### config.mk
export PLATFORM = ihp-sg13g2
export DESIGN_NAME = instr_fetch_unit_flat
export DESIGN_NICKNAME = d
export VERILOG_FILES = /design/src/rtl/instr_fetch_unit_if.sv /design/src/rtl/instr_fetch_unit.sv /design/src/flat_wrapper.sv
export SDC_FILE = /design/constraint.sdc
export NUM_CORES = 1
export LEC_CHECK = 0
export ABC_AREA = 1
export BUFFER_PORTS_ARGS = -buffer_cell sg13g2_buf_2
export CAP_MARGIN = 20
export CORE_MARGIN = 17
export CORE_UTILIZATION = 35
export DETAILED_ROUTE_END_ITERATION = 8
export PLACE_DENSITY = 0.68
export SYNTH_ARGS = -nofsm -noshare
export SYNTH_HDL_FRONTEND = slang
export SYNTH_SLANG_ARGS = --single-unit
### constraint.sdc
create_clock -name clk_main -period 1.2 [get_ports clk_main]
set_input_delay 0.06 -clock clk_main [delete_from_list [all_inputs] [get_ports clk_main]]
set_output_delay 0.06 -clock clk_main [all_outputs]
set_load 0.005 [all_outputs]
### src/rtl/instr_fetch_unit_if.sv
// ---------------------------------------------------------------------------
// instr_fetch_unit_if
//
// Purpose: groups the instruction-memory read handshake used by the fetch
// unit into a single bundle.
//
// Signals:
//   imem_req   fetch unit -> memory   read request, high for the whole FETCH
//   imem_addr  fetch unit -> memory   6-bit read address, stable while req=1
//   imem_ack   memory -> fetch unit   instruction data valid this cycle
//   imem_data  memory -> fetch unit   16-bit instruction word
//
// Modports:
//   master  the fetch unit (drives req/addr, samples ack/data)
//   slave   the instruction memory (drives ack/data, samples req/addr)
// ---------------------------------------------------------------------------
interface instr_fetch_unit_if;
    logic        imem_req;
    logic [5:0]  imem_addr;
    logic        imem_ack;
    logic [15:0] imem_data;

    modport master (
        output imem_req,
        output imem_addr,
        input  imem_ack,
        input  imem_data
    );

    modport slave (
        input  imem_req,
        input  imem_addr,
        output imem_ack,
        output imem_data
    );
endinterface

### src/rtl/instr_fetch_unit.sv
// ---------------------------------------------------------------------------
// instr_fetch_unit
//
// Purpose: control sequencer for a small CPU. It fetches an instruction word
// from instruction memory at the current PC, latches it into an instruction
// register (IR), presents the decoded fields for one cycle, and then executes
// it for exactly one cycle by driving the PC-control code (PS) and the
// register-file write enable. It also supports a halt instruction (resumed
// with run) and a fetch timeout that parks the block in a terminal FAULT state.
//
// Sequence per instruction: FETCH (1+ cycles) -> DECODE (1) -> EXEC (1).
//
// Parameters:
//   HALT_OP      opcode that stops the sequencer in HALT
//   BRZ_OP       branch-if-zero opcode (uses Z during EXEC)
//   JMP_OP       jump-to-register opcode
//   ACK_TIMEOUT  FETCH cycles without imem_ack before entering FAULT
//
// Ports:
//   clk_main   in   sole clock, rising edge
//   reset      in   asynchronous, active-low reset
//   PC         in   current program counter (captured as the fetch address)
//   run        in   start from IDLE / resume from HALT
//   Z          in   datapath zero flag
//   imem       if   instruction memory handshake (master side)
//   PS         out  PC control: 00 hold, 01 increment, 10 branch, 11 jump
//   opcode     out  IR[15:12]
//   DA         out  IR[11:8]
//   SA         out  IR[7:4]
//   SB         out  IR[3:0]
//   reg_we     out  register-file write enable
//   halted     out  high while in HALT
//   fault      out  high while in FAULT
// ---------------------------------------------------------------------------
module instr_fetch_unit #(
    parameter logic [3:0] HALT_OP     = 4'hD,
    parameter logic [3:0] BRZ_OP      = 4'hE,
    parameter logic [3:0] JMP_OP      = 4'hF,
    parameter int         ACK_TIMEOUT = 15
) (
    input  logic                      clk_main,
    input  logic                      reset,
    input  logic [5:0]                PC,
    input  logic                      run,
    input  logic                      Z,
    instr_fetch_unit_if.master        imem,
    output logic [1:0]                PS,
    output logic [3:0]                opcode,
    output logic [3:0]                DA,
    output logic [3:0]                SA,
    output logic [3:0]                SB,
    output logic                      reg_we,
    output logic                      halted,
    output logic                      fault
);

    // Wide enough to hold the value ACK_TIMEOUT itself.
    localparam int CNT_W = (ACK_TIMEOUT < 2) ? 1 : $clog2(ACK_TIMEOUT + 1);

    localparam logic [1:0] PS_HOLD   = 2'b00;
    localparam logic [1:0] PS_INC    = 2'b01;
    localparam logic [1:0] PS_BRANCH = 2'b10;
    localparam logic [1:0] PS_JUMP   = 2'b11;

    typedef enum logic [2:0] {
        S_IDLE   = 3'd0,
        S_FETCH  = 3'd1,
        S_DECODE = 3'd2,
        S_EXEC   = 3'd3,
        S_HALT   = 3'd4,
        S_FAULT  = 3'd5
    } state_t;

    state_t             state_q, state_d;
    logic [15:0]        ir_q, ir_d;
    logic [CNT_W-1:0]   wait_q, wait_d;
    logic [5:0]         addr_q, addr_d;
    logic [CNT_W-1:0]   wait_inc;
    logic               enter_fetch;

    // State register, instruction register, fetch wait counter and the
    // registered fetch address. Reset is asynchronous so that imem_req
    // (decoded from the state) drops without waiting for a clock edge.
    always_ff @(posedge clk_main or negedge reset) begin
        if (!reset) begin
            state_q <= S_IDLE;
            ir_q    <= '0;
            wait_q  <= '0;
            addr_q  <= '0;
        end else begin
            state_q <= state_d;
            ir_q    <= ir_d;
            wait_q  <= wait_d;
            addr_q  <= addr_d;
        end
    end

    // Next-state and output decode. Every path that leads into FETCH only
    // raises enter_fetch; the shared block at the bottom then captures PC as
    // the fetch address and clears the wait counter, so the three entry
    // points (IDLE start, EXEC fall-through, HALT resume) behave identically.
    always_comb begin
        state_d     = state_q;
        ir_d        = ir_q;
        wait_d      = wait_q;
        addr_d      = addr_q;
        PS          = PS_HOLD;
        reg_we      = 1'b0;
        enter_fetch = 1'b0;
        wait_inc    = wait_q + CNT_W'(1);

        unique case (state_q)
            S_IDLE: begin
                if (run) begin
                    enter_fetch = 1'b1;
                end
            end

            S_FETCH: begin
                if (imem.imem_ack) begin
                    ir_d    = imem.imem_data;
                    state_d = S_DECODE;
                end else begin
                    // Count this ack-less cycle; giving up once the count
                    // reaches the limit means exactly ACK_TIMEOUT FETCH
                    // cycles are allowed before FAULT.
                    wait_d = wait_inc;
                    if (wait_inc == CNT_W'(ACK_TIMEOUT)) begin
                        state_d = S_FAULT;
                    end
                end
            end

            S_DECODE: begin
                state_d = S_EXEC;
            end

            S_EXEC: begin
                if (ir_q[15:12] == HALT_OP) begin
                    state_d = S_HALT;
                end else if (ir_q[15:12] == BRZ_OP) begin
                    PS          = Z ? PS_BRANCH : PS_INC;
                    enter_fetch = 1'b1;
                end else if (ir_q[15:12] == JMP_OP) begin
                    PS          = PS_JUMP;
                    enter_fetch = 1'b1;
                end else begin
                    PS          = PS_INC;
                    reg_we      = 1'b1;
                    enter_fetch = 1'b1;
                end
            end

            S_HALT: begin
                // Resuming steps past the halt instruction before refetching.
                if (run) begin
                    PS          = PS_INC;
                    enter_fetch = 1'b1;
                end
            end

            S_FAULT: begin
                state_d = S_FAULT;
            end

            default: begin
                state_d = S_IDLE;
            end
        endcase

        if (enter_fetch) begin
            state_d = S_FETCH;
            addr_d  = PC;
            wait_d  = '0;
        end
    end

    // The request is purely a decode of the state register, so the async
    // reset clears it immediately; the address register holds it stable.
    assign imem.imem_req  = (state_q == S_FETCH);
    assign imem.imem_addr = addr_q;

    assign opcode = ir_q[15:12];
    assign DA     = ir_q[11:8];
    assign SA     = ir_q[7:4];
    assign SB     = ir_q[3:0];

    assign halted = (state_q == S_HALT);
    assign fault  = (state_q == S_FAULT);

endmodule

### src/flat_wrapper.sv
// flat-port wrapper written by rule: the top's interface ports become plain ports
module instr_fetch_unit_flat 
#(
    parameter logic [3:0] HALT_OP     = 4'hD,
    parameter logic [3:0] BRZ_OP      = 4'hE,
    parameter logic [3:0] JMP_OP      = 4'hF,
    parameter int         ACK_TIMEOUT = 15
)
  (clk_main, reset, PC, run, Z, PS, opcode, DA, SA, SB, reg_we, halted, fault, imem_imem_req, imem_imem_addr, imem_imem_ack, imem_imem_data);
  instr_fetch_unit_if imem_i ();
  input  logic clk_main;
  input  logic reset;
  input  logic [5:0] PC;
  input  logic run;
  input  logic Z;
  output logic [1:0] PS;
  output logic [3:0] opcode;
  output logic [3:0] DA;
  output logic [3:0] SA;
  output logic [3:0] SB;
  output logic reg_we;
  output logic halted;
  output logic fault;
  output wire logic [$bits(imem_i.imem_req)-1:0] imem_imem_req;
  output wire logic [$bits(imem_i.imem_addr)-1:0] imem_imem_addr;
  input wire logic [$bits(imem_i.imem_ack)-1:0] imem_imem_ack;
  input wire logic [$bits(imem_i.imem_data)-1:0] imem_imem_data;
  assign imem_imem_req = imem_i.imem_req;
  assign imem_imem_addr = imem_i.imem_addr;
  assign imem_i.imem_ack = imem_imem_ack;
  assign imem_i.imem_data = imem_imem_data;
  instr_fetch_unit #(.HALT_OP(HALT_OP), .BRZ_OP(BRZ_OP), .JMP_OP(JMP_OP), .ACK_TIMEOUT(ACK_TIMEOUT)) u_core (.clk_main(clk_main), .reset(reset), .PC(PC), .run(run), .Z(Z), .imem(imem_i), .PS(PS), .opcode(opcode), .DA(DA), .SA(SA), .SB(SB), .reg_we(reg_we), .halted(halted), .fault(fault));
endmodule
# --- Yosys cells after proc, flatten, opt, wreduce, memory -nomap -nowiden ---
# Index checks and enable logic that the tools add are counted.
word_totals:
  output_inout_bits: 28
  in_bits: 27
  regBits: 29
  wordCells: 45
classes:
  eq_ne: 13
  n_mux: 21
  reduce_logical: 6
  n_addsub: 1
op_table:
  columns: ["cell", "n"]
  rows:
  - ["4-bit equality test, second input constant", 4]
  - ["3-bit case mux with 5 select lines", 1]
  - ["3-bit two-way mux", 4]
  - ["4-bit two-way mux", 3]
  - ["2-bit two-way mux", 4]
  - ["1-bit two-way mux", 7]
  - ["3-bit by 2-bit equality test with 1-bit output, second input constant", 2]
  - ["3-bit equality test, second input constant", 2]
  - ["4-bit by 1-bit adder with 4-bit output, second input constant", 1]
  - ["2-bit by 1-bit inequality test with 1-bit output, second input constant", 2]
  - ["4-bit by 1-bit inequality test with 1-bit output, second input constant", 1]
  - ["2-bit case mux with 2 select lines", 1]
  - ["2-bit AND reduction", 2]
  - ["3-bit by 1-bit equality test with 1-bit output, second input constant", 1]
  - ["3-bit zero test", 1]
  - ["3-bit by 1-bit inequality test with 1-bit output, second input constant", 1]
  - ["3-bit AND reduction", 1]
  - ["1-bit case mux with 2 select lines", 1]
  - ["2-bit nonzero test", 1]
  - ["2-bit OR reduction", 1]

# --- Logic depth before layout (Yosys ltp) ---
depth:
  word_depth: 6
  mapped_depth: 8
  mapped_depth_nobuf: 8

# --- Worst setup path before layout ---
# No wires, ideal clock.
synth_path:
  path_kind: "reg-to-reg"
  start: "reg u_core.state_q[0]"
  end: "reg u_core.ir_q[0]"
  required_time_ns: 1.082
  synth_period_minus_slack_ns: 0.850
  path_stages_with_launch: 7
  slack_ns: 0.350
  path_buffers: 2
  setup_ns: 0.118
  arrival_ns: 0.732
  path_cell_list: "dfrbpq_1 inv_4 nor3_2 nand2_2 buf_8 buf_16 mux2_1"
synth_via:
  elab_chain_cells: 2
synth_rtl:
  columns: ["element", "line_no", "text"]
  rows:
  - ["start, declared", "instr_fetch_unit.sv:74", "state_t state_q, state_d;"]
  - ["start signal, assigned", "instr_fetch_unit.sv:91", "state_q <= state_d;"]
  - ["3-bit by 1-bit equality test with 1-bit output", null, null]
  - ["net imem_imem_req", "flat_wrapper.sv:24", "output wire logic [$bits(imem_i.imem_req)-1:0] imem_imem_req;"]
  - ["2-bit AND reduction (no source line)", null, null]
  - ["end signal, assigned", "instr_fetch_unit.sv:92", "ir_q <= ir_d;"]
  - ["end, declared", "instr_fetch_unit.sv:75", "logic [15:0] ir_q, ir_d;"]
# The timed path passes the listed nets, and every way through them passes these cells.
# A chain may end at the register's enable or synchronous reset.

# --- Worst setup path in the final report ---
layout_path:
  start: "reg u_core.state_q[2]"
  end: "reg u_core.addr_q[0], in the netlist u_core.imem.imem_addr[0]"
layout_via:
  elab_chain_cells: 3
  elab_cells_between_ends: 5
  cone_classes: "eq/ne: 2; mux: 1; reduce/logical: 2"
layout_rtl:
  columns: ["element", "line_no", "text"]
  rows:
  - ["3-bit equality test or 3-bit zero test (tied branches)", "instr_fetch_unit.sv:112", "unique case (state_q)"]
  - ["2-bit OR reduction (no source line)", null, null]
  - ["1-bit case mux with 2 select lines *", "instr_fetch_unit.sv:112", null]
  - ["end signal, assigned", "instr_fetch_unit.sv:94", "addr_q <= addr_d;"]
  - ["end, declared", "instr_fetch_unit.sv:77", "logic [5:0] addr_q, addr_d;"]
# Mark *: on every way between the ends. The rest lies on a longest branch, timed or not.

==> run metrics <==
status complete, no violations; slew margin rel. approximately nine tenths; Tap Count 0; CTS clk-pin slew, worst paths about 0.040 ns; DP HPWL between 3000 and 4000 um; gr ovfl total 0; dpl cells between 150 and 200; first-pass GRT wire length around 7600 um; share of layout cells above drive strength 1 37.4%; die height around 120 um; worst path bufs/invs 2; Setup crit end kind flop; Cell Count, Final, Fillers Out approximately 210; setup TNS 0 ns; Placer Congestion ~0.45; Synth Warn # 1; syn_nets around 170; Worst Path Required 1.28 ns; most used routing layer Metal2; fin util 47.2%; Routed Antenna Nets 0; CP arrival 1.12 ns; CP max stage cell dfrbpq_1; top area cells in the synthesized netlist dfrbpq_1 (56%), nand2_1 (7.8%), mux2_2 (6.3%), nor2_1 (4.9%), mux2_1 (4.3%); CTS max path bufs 2; largest net degree at the start of global routing 9; Worst-Margin Slew about 0.22 ns; core area between 6000 and 7000 um2; most used cell, CP nand2_1; CP Cell Sequence inv_4, nand2_1, nor2_1, nand2_1, nand2_2, buf_1, nand2_1, o21ai_1; Final nets 237; num rows 21; drt total wl between 4000 and 5000 um; filler cell count about 400; final setup violation count 0; global-route usage over all layers under 10%; Metal2 Use GR a little over an eighth; vias in the first global route 1,155; Leak 240 nW; final setup skew 0.00462 ns; clk root buf buf_4; register area share after synthesis between 50% and 60%; Tcrit/Tclk final between 80 and 90%; final slew viol count 0; WL/cell between 20 and 25 um; cell taking the most area after synthesis dfrbpq_1; Residual DRC 0; Layout area overhead 25.9%; initial antenna violation count 0; top-area cell type share of the netlist area ~56%; CTS tree built; unrepaired setup endpoints after global routing false; VDD IR max 8.63 mV; most common flop cell mapped by yosys dfrbpq_1; Initial DRC Count 59; Die ar. 14,100 um2; H-tree levels 3; Die Wd about 120 um; CP max FO 6; Pre-antenna DRT Iters 4; vias approximately 1,100; IO Pins 55; setup ws final between 0.15 and 0.2 ns; CP top delay family simple AND/OR/NAND/NOR gates; Metal4 Use GR 0%; total CTS buffers 9; pwr/cell area 1170 nW/um2; most common cell in the netlist dfrbpq_1; # diodes 0; Hold Crit Class in2reg; max-fanout violation count 0; Mapped Cells between 100 and 150; Initial Util 37.5%; CP max stage delay approximately 0.22 ns; clk sinks 29; Metal3 Resource Use GR about 8.0%; critical path type reg2reg; Worst-Skew Late Latency 0.22 ns; vias per inst 5.26; Port Buffers 54; most common library cells after synthesis dfrbpq_1 (29), nand2_1 (27), nor2_1 (17); Seq cells post-synth 29; Yosys cell types 19; fin crit period roughly 1.0 ns; Worst Setup Start Kind flop; FMAX around 960 MHz; Mean Syn Cell Area 18.2 um2; Hold Vio Cnt, Final 0; Netlist Area Pre-Place approximately 2500 um2; Max-cap violations 0; pre-CTS setup slack about 0.14 ns
==> metrics by stage <==
| stage | total power [mW] | hold slack, ns | cell area (um2) |
|---|---|---|---|
| 2_1_floorplan | 2.76 | 0.157 | 2510 |
| 3_3_place_gp | 3.18 | 0.236 | 2980 |
| 3_5_place_dp | 3.21 | 0.238 | 2980 |
| 4_1_cts | 3.73 | 0.00376 | 3130 |
| 5_1_grt | 3.93 | 0.00262 | 3170 |
| 6_report | 3.70 | 0.0190 | 3170 |
==> tightest hold or removal path: stages <==
cell and delay, ns:
buf_2 0.06, nand2_1 0.04, o21ai_1 0.04
==> registers in the layout (all words and copies together), names as in the netlist <==
signal	count
u_core.ir_q	16
u_core.imem.imem_addr	6
u_core.state_q	3
u_core.wait_q	4
==> final timing paths <==
kind	start	to	slack, ns	depth (start not counted)
worst max-delay path	u_core.state_q[2]$_DFFE_PN0P_	u_core.imem.imem_addr[0]$_DFFE_PN0P_	0.16	8
worst min-delay path	PC[4]	u_core.imem.imem_addr[4]$_DFFE_PN0P_	0.02	3
worst max register to register	u_core.state_q[2]$_DFFE_PN0P_	u_core.imem.imem_addr[0]$_DFFE_PN0P_	0.16	8
worst min register to register	u_core.imem.imem_addr[1]$_DFFE_PN0P_	u_core.imem.imem_addr[1]$_DFFE_PN0P_	0.30	2
max in group asynchronous	reset	u_core.wait_q[1]$_DFFE_PN0P_	0.83	2
min in group asynchronous	reset	u_core.ir_q[13]$_DFFE_PN0P_	0.07	1
==> per-layer routing <==
metal	part of all wire, %	routed length [um]	up-vias
Metal1	-	-	618
Metal2	55	2730	478
Metal3	43	2150	10
Metal4	1.6	79	4
Metal5	0.060	3	-
==> cell type report <==
cell class | instances | area (um2) | area share, %
sequential | 29 | 1420 | 44.9
clock inverter | 3 | 16.3 | 0.516
timing repair buffer | 64 | 597 | 18.9
clock buffer | 9 | 131 | 4.13
inverter | 16 | 98.0 | 3.09
multi-input combinational | 90 | 904 | 28.5
==> layout by cell type, fill, tap and decap left out <==
cell and count:
inv_4 2, dfrbpq_1 29, o21ai_1 8, nor3_2 1, nand3_1 5, nand4_1 1
nor2_1 17, buf_1 5, dlygate4sd3_1 2, mux2_2 8, buf_4 11, xnor2_1 1
a21oi_1 3, inv_1 17, nand2_2 2, nand2_1 27, nor3_1 6, buf_2 55
mux2_1 6, nor2b_1 3, nand3b_1 2
==> report_power, final <==
group | total, mW | internal [mW] | switching [mW]
sequential | 2.08 | 1.91 | 0.175
clock | 0.509 | 0.281 | 0.228
combinational | 1.11 | 0.603 | 0.503
total | 3.70 | 2.79 | 0.907
==> cells by family after synthesis <==
| family | after synthesis | share of synthesized area, % |
|---|---|---|
| AO/OA/AOI/OAI | 11 | 3.97 |
| XOR/XNOR | 1 | 0.577 |
| buffers and inverters | 19 | 7.58 |
| flip-flops | 29 | 56.5 |
| multiplexers | 14 | 10.7 |
| AND/OR/NAND/NOR | 64 | 20.7 |
==> repair_timing <==
item | CTS | global route
hold buffers | 0 | 2
hold endpoints to repair | 0 | 2
setup buffers | 0 | 0
endpoints found under the setup margin | 0 | 1
resized for setup | 0 | 1
Power figures use the tool's default switching activity.
